This run uses the ASAP7 PDK with modified .lib files. The gates' delay, capacitance and power values were changed, so the results differ from those of the original ASAP7. The other PDK files (.lef, .gds, wire RC) are unchanged.

## config.mk

```make
export PLATFORM = asap7
export DESIGN_NAME = byte_word_packer
export DESIGN_NICKNAME = d
export VERILOG_FILES = /design/src/rtl/byte_word_packer.sv
export SDC_FILE = /design/constraint.sdc
export NUM_CORES = 1
export LEC_CHECK = 0
export BUFFER_PORTS_ARGS = -buffer_cell BUFx2_ASAP7_75t_R
export CORE_MARGIN = 0.75
export CORE_UTILIZATION = 27
export CORNER = TC
export DETAILED_ROUTE_END_ITERATION = 12
export PLACE_DENSITY = 0.52
export SETUP_SLACK_MARGIN = 30.0
export SLEW_MARGIN = 20
export SYNTH_ARGS = -nofsm -noshare
export SYNTH_HDL_FRONTEND = slang
export SYNTH_SLANG_ARGS = --single-unit
export TC_NLDM_LIB_FILES = /design/modified/asap7sc7p5t_AO_RVT_TT_nldm_211120.lib /design/modified/asap7sc7p5t_INVBUF_RVT_TT_nldm_220122.lib /design/modified/asap7sc7p5t_OA_RVT_TT_nldm_211120.lib /design/modified/asap7sc7p5t_SIMPLE_RVT_TT_nldm_211120.lib /design/modified/asap7sc7p5t_SEQ_RVT_TT_nldm_220123.lib
```

## constraint.sdc

```tcl
# times in ps, capacitances in fF
create_clock -name clk -period 700 [get_ports clk]
set_input_delay 0 -clock clk [delete_from_list [all_inputs] [get_ports clk]]
set_output_delay 0 -clock clk [all_outputs]
set_load 3 [all_outputs]
```

## src/rtl/byte_word_packer.sv

```systemverilog
// Purpose: packs a valid/ready byte stream into upper-lane-first words, flushing partial words on last.
// Latency: a word appears on out_* one cycle after its completing byte is accepted.
// Backpressure: in_ready = !out_valid || out_ready; no byte is taken while a held word is stalled.
module byte_word_packer #(
   parameter int BYTES_PER_WORD = 4,
   parameter int CNT_WIDTH      = 16
) (
   input  logic                        clk,
   input  logic                        reset_n,
   input  logic [7:0]                  in_byte,
   input  logic                        in_valid,
   input  logic                        in_last,
   output logic                        in_ready,
   output logic [8*BYTES_PER_WORD-1:0] out_word,
   output logic [BYTES_PER_WORD-1:0]   out_keep,
   output logic                        out_last,
   output logic                        out_valid,
   input  logic                        out_ready,
   output logic [CNT_WIDTH-1:0]        word_count
);

   localparam int W  = 8 * BYTES_PER_WORD;
   localparam int IW = $clog2(BYTES_PER_WORD);

   // Output register occupancy: EMPTY accepts freely, FULL only when the sink drains it.
   typedef enum logic {EMPTY = 1'b0, FULL = 1'b1} state_t;

   state_t                    state;
   logic [W-1:0]              acc;
   logic [BYTES_PER_WORD-1:0] mask;
   logic [IW-1:0]             idx;

   logic [IW-1:0]             lane;
   logic [W-1:0]              merged_word;
   logic [BYTES_PER_WORD-1:0] merged_mask;
   logic                      accept;
   logic                      out_fire;
   logic                      complete;

   assign out_valid = (state == FULL);
   assign in_ready  = !out_valid || out_ready;
   assign accept    = in_valid && in_ready;
   assign out_fire  = out_valid && out_ready;
   assign lane      = IW'(BYTES_PER_WORD - 1) - idx;
   assign complete  = accept && (in_last || (idx == IW'(BYTES_PER_WORD - 1)));

   // Accumulator with the incoming byte dropped into its lane (first byte lands in the top lane).
   always_comb begin
      merged_word = acc;
      merged_mask = mask;
      for (int i = 0; i < BYTES_PER_WORD; i++) begin
         if (IW'(i) == lane) begin
            merged_word[8*i +: 8] = in_byte;
            merged_mask[i]        = 1'b1;
         end
      end
   end

   // Accumulate bytes, move completed words into the output register, count output handshakes.
   always_ff @(posedge clk) begin
      if (!reset_n) begin
         state      <= EMPTY;
         acc        <= '0;
         mask       <= '0;
         idx        <= '0;
         out_word   <= '0;
         out_keep   <= '0;
         out_last   <= 1'b0;
         word_count <= '0;
      end else begin
         if (complete) begin
            // A completion in the same edge as a handshake replaces the old word with no bubble.
            out_word <= merged_word;
            out_keep <= merged_mask;
            out_last <= in_last;
            state    <= FULL;
            acc      <= '0;
            mask     <= '0;
            idx      <= '0;
         end else begin
            if (accept) begin
               acc  <= merged_word;
               mask <= merged_mask;
               idx  <= idx + IW'(1);
            end
            if (out_fire) begin
               state <= EMPTY;
            end
         end
         if (out_fire) begin
            word_count <= word_count + CNT_WIDTH'(1);
         end
      end
   end

endmodule

```

## asap7_excerpts/config.mk

```make
# From asap7/config.mk (excerpt)
# The design's config.mk overrides what is set with ?=.
export DONT_USE_CELLS          = *x1p*_ASAP7* *xp*_ASAP7*
export DONT_USE_CELLS          += SDF* ICG*
export IO_PLACER_H             ?= M4
export IO_PLACER_V             ?= M5
export PLACE_DENSITY ?= 0.60
export MIN_ROUTING_LAYER       ?= M2
export MIN_CLK_ROUTING_LAYER   ?= M4
export MAX_ROUTING_LAYER       ?= M7
```

## asap7_excerpts/tech.lef

```lef
# From asap7/lef/asap7_tech_1x_201209.lef (excerpt)
LAYER M2
  TYPE ROUTING ;
  DIRECTION HORIZONTAL ;
  WIDTH 0.018 ;
  PITCH 0.045 0.036 ;
END M2
LAYER M3
  TYPE ROUTING ;
  DIRECTION VERTICAL ;
  PITCH 0.036 ;
  WIDTH 0.018 ;
END M3
LAYER M4
  TYPE ROUTING ;
  DIRECTION HORIZONTAL ;
  PITCH 0.048 ;
  WIDTH 0.024 ;
END M4
LAYER M5
  TYPE ROUTING ;
  DIRECTION VERTICAL ;
  PITCH 0.048 ;
  WIDTH 0.024 ;
END M5
LAYER M6
  TYPE ROUTING ;
  DIRECTION HORIZONTAL ;
  PITCH 0.064 ;
  WIDTH 0.032 ;
END M6
LAYER M7
  TYPE ROUTING ;
  DIRECTION VERTICAL ;
  PITCH 0.064 ;
  WIDTH 0.032 ;
  TYPE ROUTING ;
  DIRECTION VERTICAL ;
END M7
# From asap7/lef/asap7sc7p5t_28_R_1x_220121a.lef (excerpt)
SITE asap7sc7p5t
  CLASS CORE ;
  SIZE 0.054 BY 0.270 ;
END asap7sc7p5t
```

## asap7_excerpts/setRC.tcl

```tcl
# From asap7/setRC.tcl (excerpt)
# Resistance in kohm and capacitance in fF, per um of wire. Final timing uses extracted values instead.
set_layer_rc -layer M2 -resistance 4.62311E-02 -capacitance 1.84542E-01
set_layer_rc -layer M3 -resistance 3.63251E-02 -capacitance 1.53955E-01
set_layer_rc -layer M4 -resistance 2.03083E-02 -capacitance 1.89434E-01
set_layer_rc -layer M5 -resistance 1.93005E-02 -capacitance 1.71593E-01
set_layer_rc -layer M6 -resistance 1.18619E-02 -capacitance 1.76146E-01
set_layer_rc -layer M7 -resistance 1.25311E-02 -capacitance 1.47030E-01
set_wire_rc -signal -resistance 3.23151E-02 -capacitance 1.73323E-01
set_wire_rc -clock -resistance 5.13971E-02 -capacitance 1.44549E-01
```

## asap7_excerpts/modified/cells.lib

```liberty
/* Modified .lib (not the original ASAP7 values) */
/* An excerpt, not the whole library; the values are the modified ones that the flow read. It holds,
   for a selection of cell families, the type with the most instances after synthesis. It also
   covers part of the worst setup path after synthesis. Delay tables are given for some arcs of that
   path, cut to the rows and columns near its slews and loads. Of an arc's conditions, only those
   that set its delay on the path are kept. Further tables are examples, with their first few index
   points only. Units and nominal conditions, the same in each file, are given once. Everything else
   is left out. */
/* /design/modified/asap7sc7p5t_AO_RVT_TT_nldm_211120.lib (modified) */
library (asap7sc7p5t_AO_RVT_TT_nldm_211120) {
  delay_model : table_lookup;
  capacitive_load_unit (1,ff);
  leakage_power_unit : "1pW";
  time_unit : "1ps";
  voltage_unit : "1V";
  nom_voltage : 0.7;
  lu_table_template (delay_template_7x7_x1) {
    variable_1 : input_net_transition;
    variable_2 : total_output_net_capacitance;
  }
  cell (AO21x1_ASAP7_75t_R) {
    area : 0.08748;
    leakage_power () {
      value : 151.666;
    }
    pin (Y) {
      direction : output;
      function : "(A1 * A2) + (B)";
      max_capacitance : 46.08;
      timing () {
        related_pin : "A1";
        timing_sense : positive_unate;
        timing_type : combinational;
        cell_rise (delay_template_7x7_x1) {
          index_1 ("5, 10");
          index_2 ("0.72, 1.44, 2.88");
          values ( \
            "17.1651, 20.5341, 26.6561", \
            "18.3056, 21.6731, 27.7894" \
          );
        }
      }
    }
    pin (A1) {
      direction : input;
      capacitance : 0.589387;
    }
    pin (A2) {
      direction : input;
      capacitance : 0.604221;
    }
    pin (B) {
      direction : input;
      capacitance : 0.604981;
    }
  }
}
/* /design/modified/asap7sc7p5t_INVBUF_RVT_TT_nldm_220122.lib (modified) */
library (asap7sc7p5t_INVBUF_RVT_TT_nldm_211120) {
  lu_table_template (delay_template_7x7_x1) {
    variable_1 : input_net_transition;
    variable_2 : total_output_net_capacitance;
  }
  cell (BUFx2_ASAP7_75t_R) {
    area : 0.0729;
    leakage_power () {
      value : 223.739;
    }
    pin (Y) {
      direction : output;
      function : "A";
      max_capacitance : 92.16;
    }
    pin (A) {
      direction : input;
      capacitance : 0.625106;
    }
  }
  cell (BUFx6f_ASAP7_75t_R) {
    area : 0.1458;
    pin (Y) {
      direction : output;
      function : "A";
      max_capacitance : 184.32;
      timing () {
        related_pin : "A";
        timing_sense : positive_unate;
        timing_type : combinational;
        cell_fall (delay_template_7x7_x1) {
          index_1 ("40, 80, 160");
          index_2 ("11.52, 23.04");
          values ( \
            "39.5312, 47.5086", \
            "49.7661, 57.9502", \
            "63.8343, 72.389" \
          );
        }
      }
    }
    pin (A) {
      direction : input;
      capacitance : 1.40736;
    }
  }
  cell (INVx1_ASAP7_75t_R) {
    area : 0.04374;
    leakage_power () {
      value : 87.9931;
    }
    pin (Y) {
      direction : output;
      function : "!A";
      max_capacitance : 46.08;
      timing () {
        related_pin : "A";
        timing_sense : negative_unate;
        timing_type : combinational;
        cell_rise (delay_template_7x7_x1) {
          index_1 ("5, 10, 20");
          index_2 ("0.72, 1.44, 2.88");
          values ( \
            "11.0514, 15.746, 24.9208", \
            "13.919, 18.5854, 27.7006", \
            "18.5491, 24.4298, 33.8634" \
          );
        }
      }
    }
    pin (A) {
      direction : input;
      capacitance : 0.68812;
    }
  }
}
/* /design/modified/asap7sc7p5t_OA_RVT_TT_nldm_211120.lib (modified) */
library (asap7sc7p5t_OA_RVT_TT_nldm_211120) {
  lu_table_template (delay_template_7x7_x1) {
    variable_1 : input_net_transition;
    variable_2 : total_output_net_capacitance;
  }
  power_lut_template (power_template_7x7_x1) {
    variable_1 : input_transition_time;
    variable_2 : total_output_net_capacitance;
  }
  cell (OA211x2_ASAP7_75t_R) {
    area : 0.11664;
    leakage_power () {
      value : 158.446;
    }
    pin (Y) {
      direction : output;
      function : "(A1 * B * C) + (A2 * B * C)";
      max_capacitance : 92.16;
      internal_power () {
        related_pin : "C";
        when : "(!A1 * A2 * B)";
        rise_power (power_template_7x7_x1) {
          index_1 ("5, 10");
          index_2 ("1.44, 2.88");
          values ( \
            "0.1861, 0.192213", \
            "0.184151, 0.190401" \
          );
        }
      }
    }
    pin (A1) {
      direction : input;
      capacitance : 0.507616;
    }
    pin (A2) {
      direction : input;
      capacitance : 0.537584;
    }
    pin (B) {
      direction : input;
      capacitance : 0.409564;
    }
    pin (C) {
      direction : input;
      capacitance : 0.420632;
    }
  }
  cell (OAI21x1_ASAP7_75t_R) {
    area : 0.11664;
    pin (Y) {
      direction : output;
      function : "(!A1 * !A2) + (!B)";
      max_capacitance : 46.08;
      timing () {
        related_pin : "B";
        timing_sense : negative_unate;
        timing_type : combinational;
        when : "(!A1 * A2)";
        cell_fall (delay_template_7x7_x1) {
          index_1 ("10, 20, 40");
          index_2 ("1.44, 2.88");
          values ( \
            "20.6756, 28.0171", \
            "26.111, 33.709", \
            "33.8317, 43.6088" \
          );
        }
      }
    }
    pin (A1) {
      direction : input;
      capacitance : 1.1569;
    }
    pin (A2) {
      direction : input;
      capacitance : 0.990597;
    }
    pin (B) {
      direction : input;
      capacitance : 1.30072;
    }
  }
}
/* /design/modified/asap7sc7p5t_SIMPLE_RVT_TT_nldm_211120.lib (modified) */
library (asap7sc7p5t_SIMPLE_RVT_TT_nldm_211120) {
  lu_table_template (delay_template_7x7_x1) {
    variable_1 : input_net_transition;
    variable_2 : total_output_net_capacitance;
  }
  power_lut_template (power_template_7x7_x1) {
    variable_1 : input_transition_time;
    variable_2 : total_output_net_capacitance;
  }
  cell (AND3x1_ASAP7_75t_R) {
    area : 0.08748;
    leakage_power () {
      value : 101.768;
    }
    pin (Y) {
      direction : output;
      function : "(A * B * C)";
      max_capacitance : 46.08;
      timing () {
        related_pin : "A";
        timing_sense : positive_unate;
        timing_type : combinational;
        cell_rise (delay_template_7x7_x1) {
          index_1 ("5, 10, 20");
          index_2 ("0.72, 1.44");
          values ( \
            "23.4364, 27.4836", \
            "24.8229, 28.9207", \
            "27.8897, 31.8696" \
          );
        }
      }
    }
    pin (A) {
      direction : input;
      capacitance : 0.672321;
    }
    pin (B) {
      direction : input;
      capacitance : 0.630437;
    }
    pin (C) {
      direction : input;
      capacitance : 0.629611;
    }
  }
  cell (NAND2x1_ASAP7_75t_R) {
    area : 0.08748;
    leakage_power () {
      value : 164.224;
    }
    pin (Y) {
      direction : output;
      function : "(!A) + (!B)";
      max_capacitance : 46.08;
      timing () {
        related_pin : "B";
        timing_sense : negative_unate;
        timing_type : combinational;
        cell_rise (delay_template_7x7_x1) {
          index_1 ("10, 20");
          index_2 ("0.72, 1.44");
          values ( \
            "13.3122, 17.2509", \
            "17.434, 21.9817" \
          );
        }
      }
      internal_power () {
        related_pin : "B";
        rise_power (power_template_7x7_x1) {
          index_1 ("5, 10");
          index_2 ("0.72, 1.44");
          values ( \
            "0.199712, 0.207656", \
            "0.191855, 0.198079" \
          );
        }
      }
    }
    pin (A) {
      direction : input;
      capacitance : 1.12881;
    }
    pin (B) {
      direction : input;
      capacitance : 1.12898;
    }
  }
  cell (NOR2x1_ASAP7_75t_R) {
    area : 0.08748;
    leakage_power () {
      value : 95.1928;
    }
    pin (Y) {
      direction : output;
      function : "(!A * !B)";
      max_capacitance : 46.08;
      timing () {
        related_pin : "A";
        timing_sense : negative_unate;
        timing_type : combinational;
        cell_rise (delay_template_7x7_x1) {
          index_1 ("5, 10");
          index_2 ("0.72, 1.44");
          values ( \
            "13.1995, 17.1897", \
            "15.338, 19.3596" \
          );
        }
      }
    }
    pin (A) {
      direction : input;
      capacitance : 0.901224;
    }
    pin (B) {
      direction : input;
      capacitance : 0.915462;
    }
  }
  cell (OR4x1_ASAP7_75t_R) {
    area : 0.10206;
    leakage_power () {
      value : 72.8381;
    }
    pin (Y) {
      direction : output;
      function : "(A) + (B) + (C) + (D)";
      max_capacitance : 46.08;
      timing () {
        related_pin : "A";
        timing_sense : positive_unate;
        timing_type : combinational;
        cell_rise (delay_template_7x7_x1) {
          index_1 ("5, 10");
          index_2 ("0.72, 1.44, 2.88");
          values ( \
            "18.0853, 22.1933, 29.9962", \
            "20.3565, 24.4451, 32.2551" \
          );
        }
      }
    }
    pin (A) {
      direction : input;
      capacitance : 0.548481;
    }
    pin (B) {
      direction : input;
      capacitance : 0.507707;
    }
    pin (C) {
      direction : input;
      capacitance : 0.503955;
    }
    pin (D) {
      direction : input;
      capacitance : 0.521853;
    }
  }
  cell (XNOR2x2_ASAP7_75t_R) {
    area : 0.16038;
    leakage_power () {
      value : 196.326;
    }
    pin (Y) {
      direction : output;
      function : "(A * B) + (!A * !B)";
      max_capacitance : 92.16;
      timing () {
        related_pin : "A";
        timing_sense : positive_unate;
        timing_type : combinational;
        when : "B";
        cell_rise (delay_template_7x7_x1) {
          index_1 ("5, 10, 20");
          index_2 ("1.44, 2.88, 5.76");
          values ( \
            "28.377, 33.166, 41.3903", \
            "29.8732, 34.6616, 42.8875", \
            "32.7864, 37.559, 45.7543" \
          );
        }
      }
    }
    pin (A) {
      direction : input;
      capacitance : 1.04074;
    }
    pin (B) {
      direction : input;
      capacitance : 1.00617;
    }
  }
}
/* /design/modified/asap7sc7p5t_SEQ_RVT_TT_nldm_220123.lib (modified) */
library (asap7sc7p5t_SEQ_RVT_TT_nldm_220123) {
  lu_table_template (delay_template_7x7) {
    variable_1 : input_net_transition;
    variable_2 : total_output_net_capacitance;
  }
  power_lut_template (passive_power_template_7x1) {
    variable_1 : input_transition_time;
  }
  cell (DFFHQNx1_ASAP7_75t_R) {
    area : 0.2916;
    leakage_power () {
      value : 358.39;
    }
    pin (QN) {
      direction : output;
      function : "IQN";
      max_capacitance : 46.08;
      timing () {
        related_pin : "CLK";
        timing_sense : non_unate;
        timing_type : rising_edge;
        cell_rise (delay_template_7x7) {
          index_1 ("5, 10, 20");
          index_2 ("2.88, 5.76");
          values ( \
            "75.2156, 91.9831", \
            "77.399, 94.1643", \
            "81.5051, 98.2718" \
          );
        }
      }
    }
    pin (CLK) {
      direction : input;
      capacitance : 0.655136;
      internal_power () {
        when : "(!D * !QN)";
        fall_power (passive_power_template_7x1) {
          index_1 ("5, 10");
          values ( \
            "0.625482, 0.621741" \
          );
        }
      }
    }
    pin (D) {
      direction : input;
      capacitance : 0.771174;
    }
    ff (IQN,IQNN) {
      clocked_on : "CLK";
      next_state : "!D";
    }
  }
}
```

(results with the modified .lib)
; Use of the excerpt's cells after synthesis
[synth_cell_usage]
columns = cell, count, area_um2
row1 = DFFHQNx1, 92, 26.827
row2 = INVx1, 75, 3.280
row3 = NAND2x1, 70, 6.124
row4 = OA211x2, 65, 7.582
row5 = AO21x1, 40, 3.499
row6 = AND3x1, 26, 2.274
row7 = BUFx2, 22, 1.604
row8 = NOR2x1, 21, 1.837
row9 = XNOR2x2, 9, 1.443
row10 = OR4x1, 8, 0.816
row11 = BUFx6f, 3, 0.437
row12 = OAI21x1, 2, 0.233
row13 = types not in the excerpt (16), 58, 6.590
row14 = all cells, 491, 62.548

; Worst setup path after synthesis, arc by arc
; Ideal clock, no wire load.
[synth_launch]
path_type = register to register
launch_clk_at_ps = 0.0
[synth_arcs]
columns = cell, arc, edge_in_out, in_slew_ps, load_cap_fF, arc_delay_ps
row1 = DFFHQNx1, CLK->QN, rise->rise, 0.0, 4.19, 80.7
row2 = OA21x2, A1->Y, rise->rise, 60.4, 1.41, 61.3
row3 = BUFx6f, A->Y, rise->rise, 23.3, 6.67, 27.9
row4 = OAI21x1, B->Y, rise->fall, 16.9, 2.63, 30.7
row5 = BUFx6f, A->Y, fall->fall, 51.1, 13.04, 43.4
row6 = BUFx12f, A->Y, fall->fall, 24.4, 11.29, 29.7
row7 = NAND2x1, B->Y, fall->rise, 14.6, 0.41, 13.4
row8 = OA211x2, B->Y, rise->rise, 22.5, 0.77, 50.9
[synth_path_end]
arrival_time_ps = 338.0
t_required_ps = 672.9
path_slack_ps = 334.9

(results with the modified .lib)
==> results.json <==
{
  "fin_area_um2": 70.8,
  "critPathKind": "reg2reg",
  "fin_crit_ps": 513,
  "hold_path_class": "in2reg",
  "cts_tree": "built",
  "power_mw": 0.348,
  "grt_max_degree": 55,
  "period_share_pct": 73.3,
  "synth_flop_cell": "DFFHQNx1",
  "post-cts-setup-buffers": 0,
  "r2r-start": "idx[0]$_SDFFE_PP0P_",
  "drt_wl_total_mm": 1.25,
  "h-tree-depth": 3,
  "cp.required_ps": 780,
  "cp-start-kind": "flop",
  "start_util_pct": 27.3,
  "ys_ff_latch": 92,
  "synth_top_area_share_pct": 42.9,
  "clkSlewWorstSetupHoldPaths_ps": 42,
  "drtIter0Drc": 90,
  "cts-root-buf": "BUFx4",
  "pre_cts_slack_ps": 193,
  "cts.sinks": 92,
  "reg2reg_depth": 6,
  "end_kind": "flop",
  "dieArea_um2": 280,
  "maxCapViolations": 0,
  "crit_path_start": "idx[0]$_SDFFE_PP0P_",
  "tns_ps": 0,
  "wl_per_cell_um": 1.85,
  "hold_violations": 0,
  "status": "finished clean",
  "synth_top_cell_by_area": "DFFHQNx1",
  "synth.area.top_cells": "DFFHQNx1 43%, OA211x2 12%, NAND2x1 9.8%",
  "drv_slew": 0,
  "overflow": 0,
  "dpl_cell_area_um2": 68.1,
  "via_per_inst": 6.42,
  "hold_buffers": 16,
  "cp_max_fo": 33,
  "ys_types": 28,
  "cts_resized": 0,
  "synth_warnings": 1,
  "syn_inst": 491,
  "drc_errors": 0,
  "grt_pass1_vias": 4038,
  "die_y_um": 16.7,
  "drive_above_1_share_pct": 35.9,
  "ant_nets": 0,
  "cts_max_path_buffers": 2,
  "clock_latency_ps": 86,
  "synthArstFlopShare_pct": 0,
  "antennaDiodeCount": 0,
  "r2r-end": "acc[7]$_SDFFE_PP0P_",
  "synthToLayoutAreaGrowth_pct": 13.1,
  "ys_seq_area_share_pct": 42.9,
  "skew_ps": 7.70,
  "power_density_mw_per_mm2": 4910,
  "first_pass_iters": 2,
  "synth_fp_nets": 504,
  "grt.total_usage_pct": 5.56,
  "layout_setup_ws_ps": 187,
  "fmax_mhz": 1950,
  "gp_congestion": 0.515,
  "tightest_slew_ps": 225,
  "cp-endpoint": "acc[7]$_SDFFE_PP0P_",
  "final_nets": 571,
  "rsz0062_at_grt": "no",
  "cts_buffers": 9,
  "io_buffers": 67,
  "rows": 56,
  "dpl.hpwl_um": 861,
  "peakVddDrop_mv": 1.38,
  "rrSetupSlack_ps": 187,
  "grt_pass1_wl_mm": 2.01,
  "arrival_ps": 594,
  "route.vias.total": 4332,
  "die_x_um": 16.7,
  "synth.avg_cell_area_um2": 0.127,
  "setup_violations": 0,
  "syn_area_um2": 62.5,
  "p_leak_nw": 89.1,
  "max_slew_margin_pct": 29.8,
  "design.portCount": 68,
  "core_area_um2": 229
}
## how the worst min path moves through the flow
| stage | start | to | cells past startpoint |
|---|---|---|---|
| floorplan | in_last | out_keep[0]$_SDFFE_PN0P_ | 2 |
| global placement | in_last | out_keep[0]$_SDFFE_PN0P_ | 3 |
| detailed placement | in_last | out_keep[0]$_SDFFE_PN0P_ | 3 |
| CTS | in_byte[7] | acc[15]$_SDFFE_PP0P_ | 3 |
| global route | in_byte[7] | acc[15]$_SDFFE_PP0P_ | 3 |
| finish | in_byte[7] | acc[31]$_SDFFE_PP0P_ | 3 |
## sequential cells by signal, indices dropped and copies added, names as in the netlist
name        count
acc            32
idx             2
mask            4
out_keep        4
out_last        1
out_valid       1
out_word       32
word_count     16
## Yosys cell counts (3+ instances only)
master,count
NOR2x1,21
NAND2x1,70
OA211x2,65
BUFx6f,3
OR4x1,8
OR5x1,7
OA21x2,3
XNOR2x2,9
BUFx3,3
AO21x1,40
DFFHQNx1,92
OR3x1,7
BUFx2,22
OR2x2,5
AND2x2,11
AND3x1,26
AOI21x1,7
INVx1,75
## cell usage in the layout (no fill, tap or decap), types with 3 or more instances in the layout
| cell type | count |
|---|---|
| NOR2x1 | 21 |
| XNOR2x2 | 9 |
| AND3x1 | 26 |
| DFFHQNx1 | 92 |
| OR4x1 | 8 |
| BUFx2 | 83 |
| OA21x2 | 3 |
| AND2x2 | 11 |
| BUFx3 | 5 |
| AOI21x1 | 7 |
| BUFx4 | 9 |
| AO21x1 | 40 |
| NAND2x1 | 70 |
| INVx1 | 75 |
| OA211x2 | 65 |
| OR2x2 | 5 |
| OR5x1 | 7 |
| INVx4 | 3 |
| OR3x1 | 7 |
## logic make-up (layout without fill, tap and decap cells)
| group | Yosys count | after routing | synth area share [%] |
|---|---|---|---|
| AND/OR/NAND/NOR | 162 | 162 | 23.7 |
| AO/OA/AOI/OAI | 121 | 121 | 21.0 |
| buffers and inverters | 107 | 179 | 10.1 |
| flip-flops | 92 | 92 | 42.9 |
| XOR/XNOR | 9 | 9 | 2.31 |
## critical path: stages, from the launching register on
cell and delay, ps:
DFFHQNx1 135, NOR2x2 28, BUFx3 52, OAI21x1 35, BUFx3 65, AND2x2 76, OA211x2 109
## cell type report
class                   count  area, µm²
multi-input cells         292       29.4
fillers                  1077        159
well taps                 112       3.27
repair buffers             88       6.49
clock inverters             7      0.612
inverters                  75       3.28
flip-flops and latches     92       26.8
clock buffers               9      0.919
## metal layers
| layer | GRT usage (%) | wire length [µm] |
|---|---|---|
| M3 | 9.52 | 531 |
| M2 | 13.7 | 568 |
| M7 | 0 | 0 |
| M5 | 1.45 | 26 |
| M6 | 0 | 0 |
| M4 | 2.76 | 122 |
## power by group
group          internal, mW  leakage (nW)  switching (mW)
logic                0.0245          54.2          0.0283
registers             0.178          31.9         0.00652
clock network        0.0381          2.99          0.0717
## stage by stage
stage               util, %  hold WS (ps)  std cells
global placement       29.7          50.3        643
finish                 30.8          5.37        675
detailed placement     29.7          50.2        643
floorplan                 -          21.6        491
CTS                    30.8          3.49        675
global route           30.8          1.76        675
No activity file was read; power rests on OpenSTA's default activity.
